## config.mk

```make
export PLATFORM = ihp-sg13g2
export DESIGN_NAME = i2s_tx_frame_ctrl
export DESIGN_NICKNAME = d
export VERILOG_FILES = /design/src/rtl/i2s_pkg.sv /design/src/rtl/i2s_frame_counter.sv /design/src/rtl/i2s_tx_frame_ctrl.sv
export SDC_FILE = /design/constraint.sdc
export NUM_CORES = 1
export LEC_CHECK = 0
export ABC_AREA = 0
export BUFFER_PORTS_ARGS = -buffer_cell sg13g2_buf_2
export CAP_MARGIN = 20
export CORE_ASPECT_RATIO = 0.9
export CORE_MARGIN = 35
export CORE_UTILIZATION = 53
export CTS_CLUSTER_SIZE = 5
export DETAILED_ROUTE_END_ITERATION = 8
export PLACE_DENSITY = 0.84
export SLEW_MARGIN = 20
export SYNTH_ARGS = -nofsm -noshare
export SYNTH_HDL_FRONTEND = slang
export SYNTH_SLANG_ARGS = --single-unit
```

## constraint.sdc

```tcl
create_clock -name sclk_in -period 1.6 [get_ports sclk_in]
set_clock_uncertainty 0.1 [all_clocks]
set_input_delay 0.48 -clock sclk_in [delete_from_list [all_inputs] [get_ports sclk_in]]
set_output_delay 0.48 -clock sclk_in [all_outputs]
set_load 0.02 [all_outputs]
```

## src/rtl/i2s_pkg.sv

```systemverilog
// rtl/i2s_pkg.sv - shared types and frame geometry for the I2S transmit frame controller
package i2s_pkg;

    typedef enum logic [1:0] {
        ST_IDLE  = 2'd0,
        ST_PRIME = 2'd1,
        ST_RUN   = 2'd2
    } state_t;

    // One frame carries a left and a right word, one bit per sclk cycle.
    function automatic int frame_len(input int pdata_width);
        return 2 * pdata_width;
    endfunction

endpackage

```

## src/rtl/i2s_frame_counter.sv

```systemverilog
// rtl/i2s_frame_counter.sv - bit position counter, registered LRCK and end-of-frame strobe
module i2s_frame_counter
    import i2s_pkg::*;
#(
    parameter int  PDATA_WIDTH = 32,
    localparam int BW          = $clog2(frame_len(PDATA_WIDTH))
) (
    input  logic          sclk_in,
    input  logic          rst,
    input  logic          run,
    output logic [BW-1:0] bit_cnt,
    output logic          lrck_out,
    output logic          wrap
);

    localparam int FRAME_LEN = frame_len(PDATA_WIDTH);

    logic [BW-1:0] cnt_nxt;

    assign wrap = (bit_cnt == BW'(FRAME_LEN - 1));

    always_comb begin
        cnt_nxt = '0;
        if (run && !wrap)
            cnt_nxt = bit_cnt + BW'(1);
    end

    // LRCK is decoded from the next count so it lines up with bit_cnt in the same cycle.
    always_ff @(posedge sclk_in) begin
        if (rst) begin
            bit_cnt  <= '0;
            lrck_out <= 1'b0;
        end else begin
            bit_cnt  <= cnt_nxt;
            lrck_out <= (cnt_nxt >= BW'(PDATA_WIDTH));
        end
    end

endmodule

```

## src/rtl/i2s_tx_frame_ctrl.sv

```systemverilog
// rtl/i2s_tx_frame_ctrl.sv - frame scheduler feeding held stereo words to the I2S serializer
module i2s_tx_frame_ctrl
    import i2s_pkg::*;
#(
    parameter int PDATA_WIDTH     = 32,
    parameter bit UNDERRUN_REPEAT = 1'b0,
    parameter int CNT_WIDTH       = 16
) (
    input  logic                   sclk_in,
    input  logic                   rst,
    input  logic                   en,
    input  logic                   s_valid,
    output logic                   s_ready,
    input  logic [PDATA_WIDTH-1:0] s_ldata,
    input  logic [PDATA_WIDTH-1:0] s_rdata,
    output logic                   lrck_out,
    output logic [PDATA_WIDTH-1:0] pldata_out,
    output logic [PDATA_WIDTH-1:0] prdata_out,
    output logic                   frame_start,
    output logic                   busy,
    output logic                   underrun_flag,
    output logic [CNT_WIDTH-1:0]   underrun_cnt,
    input  logic                   underrun_clr
);

    localparam int BW = $clog2(frame_len(PDATA_WIDTH));

    state_t        state;
    logic [BW-1:0] bit_cnt;
    logic          wrap;
    logic          underrun;

    i2s_frame_counter #(
        .PDATA_WIDTH(PDATA_WIDTH)
    ) u_frame_counter (
        .sclk_in (sclk_in),
        .rst     (rst),
        .run     (state == ST_RUN),
        .bit_cnt (bit_cnt),
        .lrck_out(lrck_out),
        .wrap    (wrap)
    );

    // Ready never looks at s_valid, so the source may wait on it without a loop.
    assign s_ready     = en && ((state == ST_PRIME) || ((state == ST_RUN) && wrap));
    assign underrun    = (state == ST_RUN) && wrap && en && !s_valid;
    assign busy        = (state != ST_IDLE);
    assign frame_start = (state == ST_RUN) && (bit_cnt == '0);

    always_ff @(posedge sclk_in) begin
        if (rst) begin
            state         <= ST_IDLE;
            pldata_out    <= '0;
            prdata_out    <= '0;
            underrun_flag <= 1'b0;
            underrun_cnt  <= '0;
        end else begin
            case (state)
                ST_IDLE: begin
                    if (en)
                        state <= ST_PRIME;
                end
                ST_PRIME: begin
                    if (!en) begin
                        state <= ST_IDLE;
                    end else if (s_valid) begin
                        pldata_out <= s_ldata;
                        prdata_out <= s_rdata;
                        state      <= ST_RUN;
                    end
                end
                ST_RUN: begin
                    if (wrap) begin
                        if (!en) begin
                            state      <= ST_IDLE;
                            pldata_out <= '0;
                            prdata_out <= '0;
                        end else if (s_valid) begin
                            pldata_out <= s_ldata;
                            prdata_out <= s_rdata;
                        end else if (!UNDERRUN_REPEAT) begin
                            pldata_out <= '0;
                            prdata_out <= '0;
                        end
                    end
                end
                default: state <= ST_IDLE;
            endcase

            // A fresh underrun outranks a clear landing on the same edge.
            if (underrun) begin
                underrun_flag <= 1'b1;
                if (underrun_clr)
                    underrun_cnt <= CNT_WIDTH'(1);
                else if (!(&underrun_cnt))
                    underrun_cnt <= underrun_cnt + CNT_WIDTH'(1);
            end else if (underrun_clr) begin
                underrun_flag <= 1'b0;
                underrun_cnt  <= '0;
            end
        end
    end

endmodule

```

**Yosys cells after proc, flatten, opt, wreduce, memory -nomap -nowiden**

Cells that the tools add are included.

- $add $sub $neg: 2
- Multiply operators: 0
- Div/mod/pow operators: 0
- $lt $le $gt $ge: 1
- Eq/ne operators: 10
- Shifts and indexed selects: 0
- Mux-type cells: 25
- Bitwise logic cells: 0
- Reductions and logical operators: 18

Operators by type and width:

| operator | count |
|---|---|
| $mux W32 | 10 |
| $pmux W32 S2 | 2 |
| $mux W16 | 4 |
| $add A16 B1 Y16 const B | 1 |
| $reduce_and A16 Y1 | 1 |
| $ne A2 B2 Y1 const B | 6 |
| $mux W2 | 5 |
| $reduce_and A4 Y1 | 2 |
| $add A6 B1 Y6 const B | 1 |
| $eq A6 B6 Y1 const B | 1 |
| $ge A6 B6 Y1 const B | 1 |
| $logic_and A1 B1 Y1 | 6 |
| $logic_not A6 Y1 | 1 |
| $mux W6 | 1 |
| $pmux W2 S3 | 1 |
| $reduce_bool A2 Y1 | 3 |
| $ne A3 B3 Y1 const B | 1 |
| $eq A2 B1 Y1 const B | 1 |
| $eq A2 B2 Y1 const B | 1 |
| $logic_not A1 Y1 | 2 |
| $logic_not A2 Y1 | 1 |
| $mux W1 | 2 |
| $reduce_and A2 Y1 | 1 |
| $logic_or A1 B1 Y1 | 1 |

- Register bits: 90
- Bits in latches: 0
- RAM bits: 0
- Memory bits (read-only): 0
- Input port bits: 69
- Output and inout port bits: 85
- Logic and storage cells: 63
- Memories: 0

**Longest topological paths before layout**

Gate-level depths: netlist of the first run.

- Word-level depth: 6
- Mapped depth: 9

**Cells and area by module**

A second synthesis of the first run with hierarchy kept.

- Cells, all modules: 453
- Area, all modules: 7,638.5 um^2

Modules (own cells, without submodules):

| module | instances | cells an instance | area each (um^2) |
|---|---|---|---|
| i2s_tx_frame_ctrl | 1 | 426 | 7,139.6 |
| i2s_frame_counter | 1 | 27 | 499.0 |

**Worst setup path after synthesis of the first run**

No wires, ideal clock.

- Path type: input port to flip-flop
- From: in en
- To: reg underrun_cnt[3]
- Setup time: 0.122 ns
- Data arrival time: 1.234 ns
- Data required time: 1.378 ns
- Slack: 0.144 ns
- Stages on the path: 6
- Buffers on the path: 1
- Cell sequence: nor2b_1 nand4_1 a21o_1 buf_1 nor3_1 mux2_1

- Longest elaborated chain between the ends: 4

RTL lines:

| element | line | text |
|---|---|---|
| start: declaration | i2s_tx_frame_ctrl.sv:11 | `input logic en,` |
| $logic_and A1 B1 Y1 * (2 in a row) | i2s_tx_frame_ctrl.sv:46 | `assign underrun = (state == ST_RUN) && wrap && en && !s_valid;` |
| $reduce_bool A2 Y1 (no source line) | n/a |  |
| $reduce_and A2 Y1 (no source line) | n/a |  |
| end signal: assignment | i2s_tx_frame_ctrl.sv:96 | `underrun_cnt <= underrun_cnt + CNT_WIDTH'(1);` |
| end: declaration | i2s_tx_frame_ctrl.sv:22 | `output logic [CNT_WIDTH-1:0] underrun_cnt,` |

Mark *: on every way between the ends. The rest lies on a longest branch, timed or not.
A chain may end at the register's enable or synchronous reset.

**Final worst setup path of the first run**

- From: reg u_frame_counter.bit_cnt[1]
- To: out s_ready

- Longest elaborated chain between the ends: 4

RTL lines:

| element | line | text |
|---|---|---|
| start: declaration | i2s_frame_counter.sv:11 | `output logic [BW-1:0] bit_cnt,` |
| start signal: assignment | i2s_frame_counter.sv:34 | `bit_cnt <= cnt_nxt;` |
| $eq A6 B6 Y1 | i2s_frame_counter.sv:20 | `assign wrap = (bit_cnt == BW'(FRAME_LEN - 1));` |
| $logic_and A1 B1 Y1 | i2s_tx_frame_ctrl.sv:45 | `assign s_ready = en && ((state == ST_PRIME) \|\| ((state == ST_RUN) && wrap));` |
| $logic_or A1 B1 Y1 | i2s_tx_frame_ctrl.sv:45 |  |
| $logic_and A1 B1 Y1 | i2s_tx_frame_ctrl.sv:45 |  |
| end: declaration | i2s_tx_frame_ctrl.sv:13 | `output logic s_ready,` |

No other way between the ends.

==> impl_metrics.yaml, run 1 <==
global_route:
  grt_pass1_wl_um: 29800
  grt_pass1_vias: 4066
  antenna_found_initial: 0
  grtUsagemetal2_pct: 17.3
  top_usage_layer: "Metal2"
  grt_util_all_layers_pct: 6.94
  grtUsagemetal4_pct: 0
  grtUsagemetal3_pct: 11.1
  grt_max_degree: 17
  grt-ovfl-total: 0
final_layout:
  num_antenna_cells: 0
  nFillCells: 689
  syn_to_final_growth_pct: 31.4
  layout.nets: 854
  drive_gt1_share_pct: 24.6
  final_util_pct: 73.2
place:
  io_buffers: 153
  post-place-ws_ns: -0.0104
  place_congestion: 0.578
  dp_hpwl_um: 16600
timing:
  slew_violations: 0
  max_slew_margin_pct: 89.9
  setup_viol: 2
  max_freq_mhz: 606
  setup_ws_ns: -0.0501
  drv_fanout: 1
  rsz0062_at_grt: "true"
  final.min_clock_period_ns: 1.65
  hold_viol_final: 0
  min_period_over_period_pct: 103
  tightest_slew_ns: 0.252
route:
  drt-wirelength-per-cell_um: 25.5
  wl_metal3_um: 8820
  dr.first_iter.drc_count: 207
  wl_metal4_um: 503
  drc: 0
  drt-metal2-wl_um: 10800
  drt_wl_total_um: 20100
  num_vias: 3956
  firstDrtPassIters: 4
  viasPerCell: 5.01
  ant_nets: 0
critical_path:
  required_ns: 1.02
  critPathKind: "flip-flop to primary output"
  crit_path_top_delay_cell: "dfrbpq_2"
  crit_chain: "and4_2, and2_2, nand2_2, a21oi_2, buf_8"
  cp_max_fo: 2
  start_kind: "flip-flop"
  max_stage_delay_ns: 0.19
  arrival_ns: 1.07
  crit_family: "simple AND/OR/NAND/NOR gates"
  cp-end-kind: "primary output"
  path_buf_inv: 1
floorplan:
  rows: 30
  ioPinCount: 154
  core_area_um2: 15000
  num_tap_cells: 0
  die_x_um: 202
  die-area_um2: 38200
  die_h_um: 189
  start_util_pct: 55.7
yosys:
  yosysSeqAreaShare_pct: 52.3
  yosys_register_bits: 89
  netlist_area_um2: 8340
  syn_area_per_cell_um2: 16.6
  synth_cells: 502
  yosysWarnings: 1
  yosysUniqueCellTypes: 29
cts:
  h-tree-depth: 4
  clockBufferDepth: 2
  cts.sinks: 89
  clk_latency_ns: 0.33
  cts_tree: "done"
  cts_root_buf: "buf_4"
  cts_buffers: 17
  cts.clk_slew.worst_paths_ns: 0.04
worst_hold_path:
  min_path_type: "flip-flop to flip-flop"
power:
  p_leak_nw: 319
  power_density_nw_per_um2: 427
  ir_drop_v: 0.00461
flow_run:
  cap_violations: 0
outcome:
  violations: "max-fanout violations, negative setup slack"
  status: "complete, but fails checks"
## layer usage
metal | vias to the layer above | part of all wire [%]
Metal5 | - | 0
Metal4 | 0 | 2.5
Metal3 | 58 | 44
Metal2 | 1777 | 54
Metal1 | 2121 | -
## cells in the final DEF, fill, tap and decap left out, drive strengths merged
| cell type | Yosys | layout |
|---|---|---|
| a21o | 1 | 1 |
| a21oi | 14 | 14 |
| and2 | 14 | 14 |
| and3 | 4 | 4 |
| and4 | 5 | 5 |
| buf | 31 | 224 |
| dfrbpq | 89 | 89 |
| inv | 71 | 78 |
| mux2 | 68 | 68 |
| nand2 | 78 | 78 |
| nand2b | 2 | 2 |
| nand3 | 8 | 8 |
| nand3b | 3 | 3 |
| nand4 | 6 | 6 |
| nor2 | 84 | 84 |
| nor2b | 2 | 2 |
| nor3 | 1 | 1 |
| nor4 | 2 | 2 |
| o21ai | 8 | 8 |
| or2 | 1 | 1 |
| or3 | 1 | 1 |
| or4 | 1 | 1 |
| tiehi | 1 | 89 |
| xnor2 | 2 | 2 |
| xor2 | 5 | 5 |
## final timing paths
path              slack [ns]  cells past startpoint                       start              end
setup / recovery       -0.05                      5  u_frame_counter.bit_cnt[1]          s_ready
hold / removal          0.20                      1                    state[1]         state[0]
setup reg to reg        0.10                      8  u_frame_counter.bit_cnt[1]  underrun_cnt[5]
hold reg to reg         0.20                      1                    state[1]         state[0]
## power by group
part | total (W) | switching [W] | internal, W
combinational | 0.000287 | 0.000155 | 0.000132
sequential | 0.00306 | 0.0000115 | 0.00305
clock | 0.00133 | 0.000567 | 0.000766
total | 0.00468 | 0.000733 | 0.00395
## synthesized netlist by cell type (all sizes together)
| master | count | area share [%] |
|---|---|---|
| mux2 | 68 | 15 |
| nor3 | 1 | 0.11 |
| or2 | 1 | 0.11 |
| and2 | 14 | 1.5 |
| nand4 | 6 | 0.78 |
| or4 | 1 | 0.17 |
| o21ai | 8 | 0.87 |
| and4 | 5 | 0.87 |
| nor2 | 84 | 7.3 |
| nor4 | 2 | 0.26 |
| nor2b | 2 | 0.22 |
| a21oi | 14 | 1.6 |
| dfrbpq | 89 | 52 |
| and3 | 4 | 0.61 |
| inv | 71 | 4.6 |
| nand3b | 3 | 0.46 |
| nand2b | 2 | 0.22 |
| xnor2 | 2 | 0.35 |
| buf | 31 | 3.9 |
| tiehi | 1 | 0.087 |
| a21o | 1 | 0.15 |
| nand2 | 78 | 6.8 |
| nand3 | 8 | 0.87 |
| or3 | 1 | 0.15 |
| xor2 | 5 | 0.87 |
## worst reg2reg max path, delay by kind of cell, from the launching register on
family	cells	stage delay (ns)
simple gates	3	0.45
buf+inv	3	0.33
compound gates	2	0.30
flops	1	0.19
## kinds of logic (layout without fill, tap and decap cells)
kind of cell | Yosys count | after routing | share of synthesized area, %
flops | 89 | 89 | 52.3
other cells | 1 | 89 | 0.0871
simple gates | 212 | 212 | 20.5
compound gates | 23 | 23 | 2.61
buf+inv | 102 | 302 | 8.53
mux | 68 | 68 | 14.8
xor+xnor | 7 | 7 | 1.22
## layout make-up
cell class,instances,area [um2],share of cell area (%)
Clock buffer,17,392,3.58
Timing Repair Buffer,207,1850,16.9
Sequential cell,89,4370,39.9
Inverter,71,386,3.53
Multi-Input combinational cell,310,3270,29.9
Clock inverter,7,38.1,0.348
Tie cell,89,646,5.89
## metrics by stage
step,cell area (um2),instances,total power (W),TNS (ns),hold slack (ns)
2_1_floorplan,8980,590,0.00325,0,0.156
3_3_place_gp,10400,756,0.00337,0,0.174
3_5_place_dp,10400,757,0.00338,-0.0104,0.180
4_1_cts,10900,789,0.00470,-0.0688,0.204
5_1_grt,11000,790,0.00480,-0.212,0.222
6_report,11000,790,0.00468,-0.0527,0.198
## registers in the layout, summed over array words and instances, names as in the netlist
| register | cells |
|---|---|
| pldata_out | 32 |
| prdata_out | 32 |
| u_frame_counter.bit_cnt | 6 |
| state | 2 |
| underrun_cnt | 16 |
| underrun_flag | 1 |
## repair_timing
item / 4_1_cts / 5_1_grt
endpoints found under the setup margin: 2 / 2
endpoints found under the hold margin: 0 / 0
gates cloned: 0 / 0
hold buffers: 0 / 0
setup buffers: 8 / 1
gates resized for setup: 10 / 1
pin swaps: 2 / 3
No activity file was read; power rests on OpenSTA's default activity.
==> run 2: changes to the inputs <==
--- a/config.mk
+++ b/config.mk
@@ -5,15 +5,15 @@
 export SDC_FILE = /design/constraint.sdc
 export NUM_CORES = 1
 export LEC_CHECK = 0
-export ABC_AREA = 0
+export ABC_AREA = 1
 export BUFFER_PORTS_ARGS = -buffer_cell sg13g2_buf_2
-export CAP_MARGIN = 20
 export CORE_ASPECT_RATIO = 0.9
 export CORE_MARGIN = 35
-export CORE_UTILIZATION = 53
+export CORE_UTILIZATION = 51
 export CTS_CLUSTER_SIZE = 5
 export DETAILED_ROUTE_END_ITERATION = 8
-export PLACE_DENSITY = 0.84
+export GPL_TIMING_DRIVEN = 0
+export PLACE_DENSITY = 0.83
 export SLEW_MARGIN = 20
 export SYNTH_ARGS = -nofsm -noshare
 export SYNTH_HDL_FRONTEND = slang
==> impl_metrics.yaml, run 2 <==
place:
  io_buffers: 153
  dp_hpwl_um: 17200
  post-place-ws_ns: -0.505
  place_congestion: 0.587
power:
  switching_share_pct: 16.7
  power_frac_seq_pct: 64.3
  net-switching-power_w: 0.000804
  p_leak_nw: 258
  pwr-share-clk_pct: 29.3
  power_density_nw_per_um2: 434
  p_int_w: 0.00402
  combPwrFrac_pct: 6.4
  ir_drop_v: 0.00715
  power_w: 0.00483
critical_path:
  critPathKind: "flip-flop to flip-flop"
  reg2reg_setup_slack_ns: -0.28
  cp-end-kind: "flip-flop"
  r2r.worst_path.cells: 14
  cp_max_fo: 8
  arrival_ns: 1.98
  start_kind: "flip-flop"
  required_ns: 1.70
final_layout:
  layout.nets: 899
  drive_gt1_share_pct: 28.7
  nFillCells: 567
  final_cell_mix: "171 x buf_2, 114 x buf_1, 89 x tiehi"
  num_antenna_cells: 0
  final_common_cell: "buf_2"
  syn_to_final_growth_pct: 49.5
  reg.largest.list: "pldata_out (32), prdata_out (32), underrun_cnt (16)"
yosys:
  synth.top_cell.area_share_pct: 58.6
  yosysSeqAreaShare_pct: 58.6
  syn_area_per_cell_um2: 16.2
  synth_top_cell_by_area: "dfrbpq_1"
  ys.flop_type: "dfrbpq_1"
  yosysMostFrequentCell: "dfrbpq_1"
  yosysUniqueCellTypes: 22
  netlist_area_um2: 7440
  yosysWarnings: 1
  synth_cells: 460
  yosys_register_bits: 89
  synth_common_cells: "89 x dfrbpq_1, 85 x a21oi_1, 78 x nor2_1, 67 x o21ai_1, 32 x nand3_1"
  synth.area.top_cells: "dfrbpq_1 59%, a21oi_1 10%, o21ai_1 8.2%"
route:
  dr.first_iter.drc_count: 274
  drt-metal2-wl_um: 13000
  drt_wl_total_um: 23800
  num_vias: 4658
  wl_metal4_um: 1290
  firstDrtPassIters: 4
  ant_nets: 0
  viasPerCell: 5.53
  drt-wirelength-per-cell_um: 28.3
  drc: 0
  wl_metal3_um: 9510
timing:
  final.min_clock_period_ns: 1.88
  finalSetupTns_ns: -3.86
  drv_fanout: 1
  tightest_slew_ns: 0.205
  worst_hold_slack_ns: 0.201
  max_slew_margin_pct: 91.8
  hold_viol_final: 0
  setup_ws_ns: -0.278
  setup_viol: 18
  max_freq_mhz: 532
  slew_violations: 0
  min_period_over_period_pct: 117
  rsz0062_at_grt: "true"
cts:
  cts_buffers: 17
  clockBufferDepth: 2
  cts.clk_slew.worst_paths_ns: 0.04
  cts_root_buf: "buf_4"
  cts.sinks: 89
  clk_latency_ns: 0.33
  h-tree-depth: 4
  cts_tree: "done"
  hold_buffers: 0
global_route:
  grt_util_all_layers_pct: 8.44
  grt_max_degree: 17
  grt_pass1_vias: 4563
  grt-ovfl-total: 0
  antenna_found_initial: 0
  top_usage_layer: "Metal2"
  grtUsagemetal2_pct: 22.4
  grtUsagemetal4_pct: 0.145
  grtUsagemetal3_pct: 12.3
  grt_pass1_wl_um: 33900
floorplan:
  rows: 29
  num_tap_cells: 0
  core_area_um2: 13900
  start_util_pct: 53.4
  die_h_um: 185
  die_x_um: 197
  ioPinCount: 154
  die-area_um2: 36400
outcome:
  status: "complete, but fails checks"
  violations: "max-fanout violations, negative setup slack"
worst_hold_path:
  hold_path_depth: 2
  min_path_type: "flip-flop to flip-flop"
flow_run:
  cap_violations: 0
-- run 2: worst paths after layout --
kind,endpoint,startpoint
max,underrun_cnt[10],underrun_cnt[2]
min reg2reg,underrun_cnt[15],underrun_cnt[15]
min,underrun_cnt[15],underrun_cnt[15]
max reg2reg,underrun_cnt[10],underrun_cnt[2]
-- run 2: kinds of logic (layout without fill, tap and decap cells) --
family	after synthesis	count (layout)	synth area share (%)
AND/OR/NAND/NOR	153	153	16.8
AO/OA/AOI/OAI	152	152	18.5
buffers and inverters	64	358	5.83
XOR/XNOR	1	1	0.195
flip-flops	89	89	58.6
other	1	89	0.0975
-- run 2: layout make-up --
cell class	count	area, um2	area share, %
buffer	32	269	2.41
inverter	32	189	1.70
timing repair buffer	263	2450	22.1
tie	89	646	5.80
sequential	89	4370	39.3
clock inverter	7	38.1	0.342
multi-input combinational	306	2720	24.4
clock buffer	24	443	3.98
-- run 2: metrics by stage --
step	instance area, um2	instances	utilization (%)
after floorplan	8090	548	-
after global placement	9480	701	68.0
after detailed placement	9720	734	69.7
after CTS	10900	838	78.1
after global routing	11100	842	79.8
final	11100	842	79.8
-- run 2: power groups by stage --
stage | Combinational [W] | Sequential (W) | Clock [W]
finish | 0.000308 | 0.00310 | 0.00141
global route | 0.000335 | 0.00311 | 0.00152
CTS | 0.000288 | 0.00310 | 0.00143
detailed placement | 0.000282 | 0.00314 | 0
global placement | 0.000261 | 0.00313 | 0
floorplan | 0.0000992 | 0.00316 | 0
-- run 2: per-layer routing --
| metal | vias to the layer above | share of wire (%) |
|---|---|---|
| Metal4 | 6 | 5.4 |
| Metal1 | 2296 | - |
| Metal3 | 224 | 40 |
| Metal5 | - | 0.23 |
| Metal2 | 2132 | 54 |
-- run 2: timing repair --
| item | 4_1_cts | 5_1_grt |
|---|---|---|
| gates resized for setup | 33 | 49 |
| setup endpoints to repair | 78 | 71 |
| pin swaps | 15 | 14 |
| setup buffers | 74 | 20 |
-- run 2: worst max-delay path: stages (launching register included) --
cell	delay, ns
dfrbpq_2	0.20
inv_2	0.05
nor3_2	0.12
nand4_1	0.17
nor3_2	0.11
buf_1	0.11
nand4_1	0.13
buf_4	0.12
nor3_2	0.09
nand3_1	0.11
nand2_2	0.09
buf_8	0.10
buf_16	0.07
nand3_1	0.09
a21oi_2	0.09
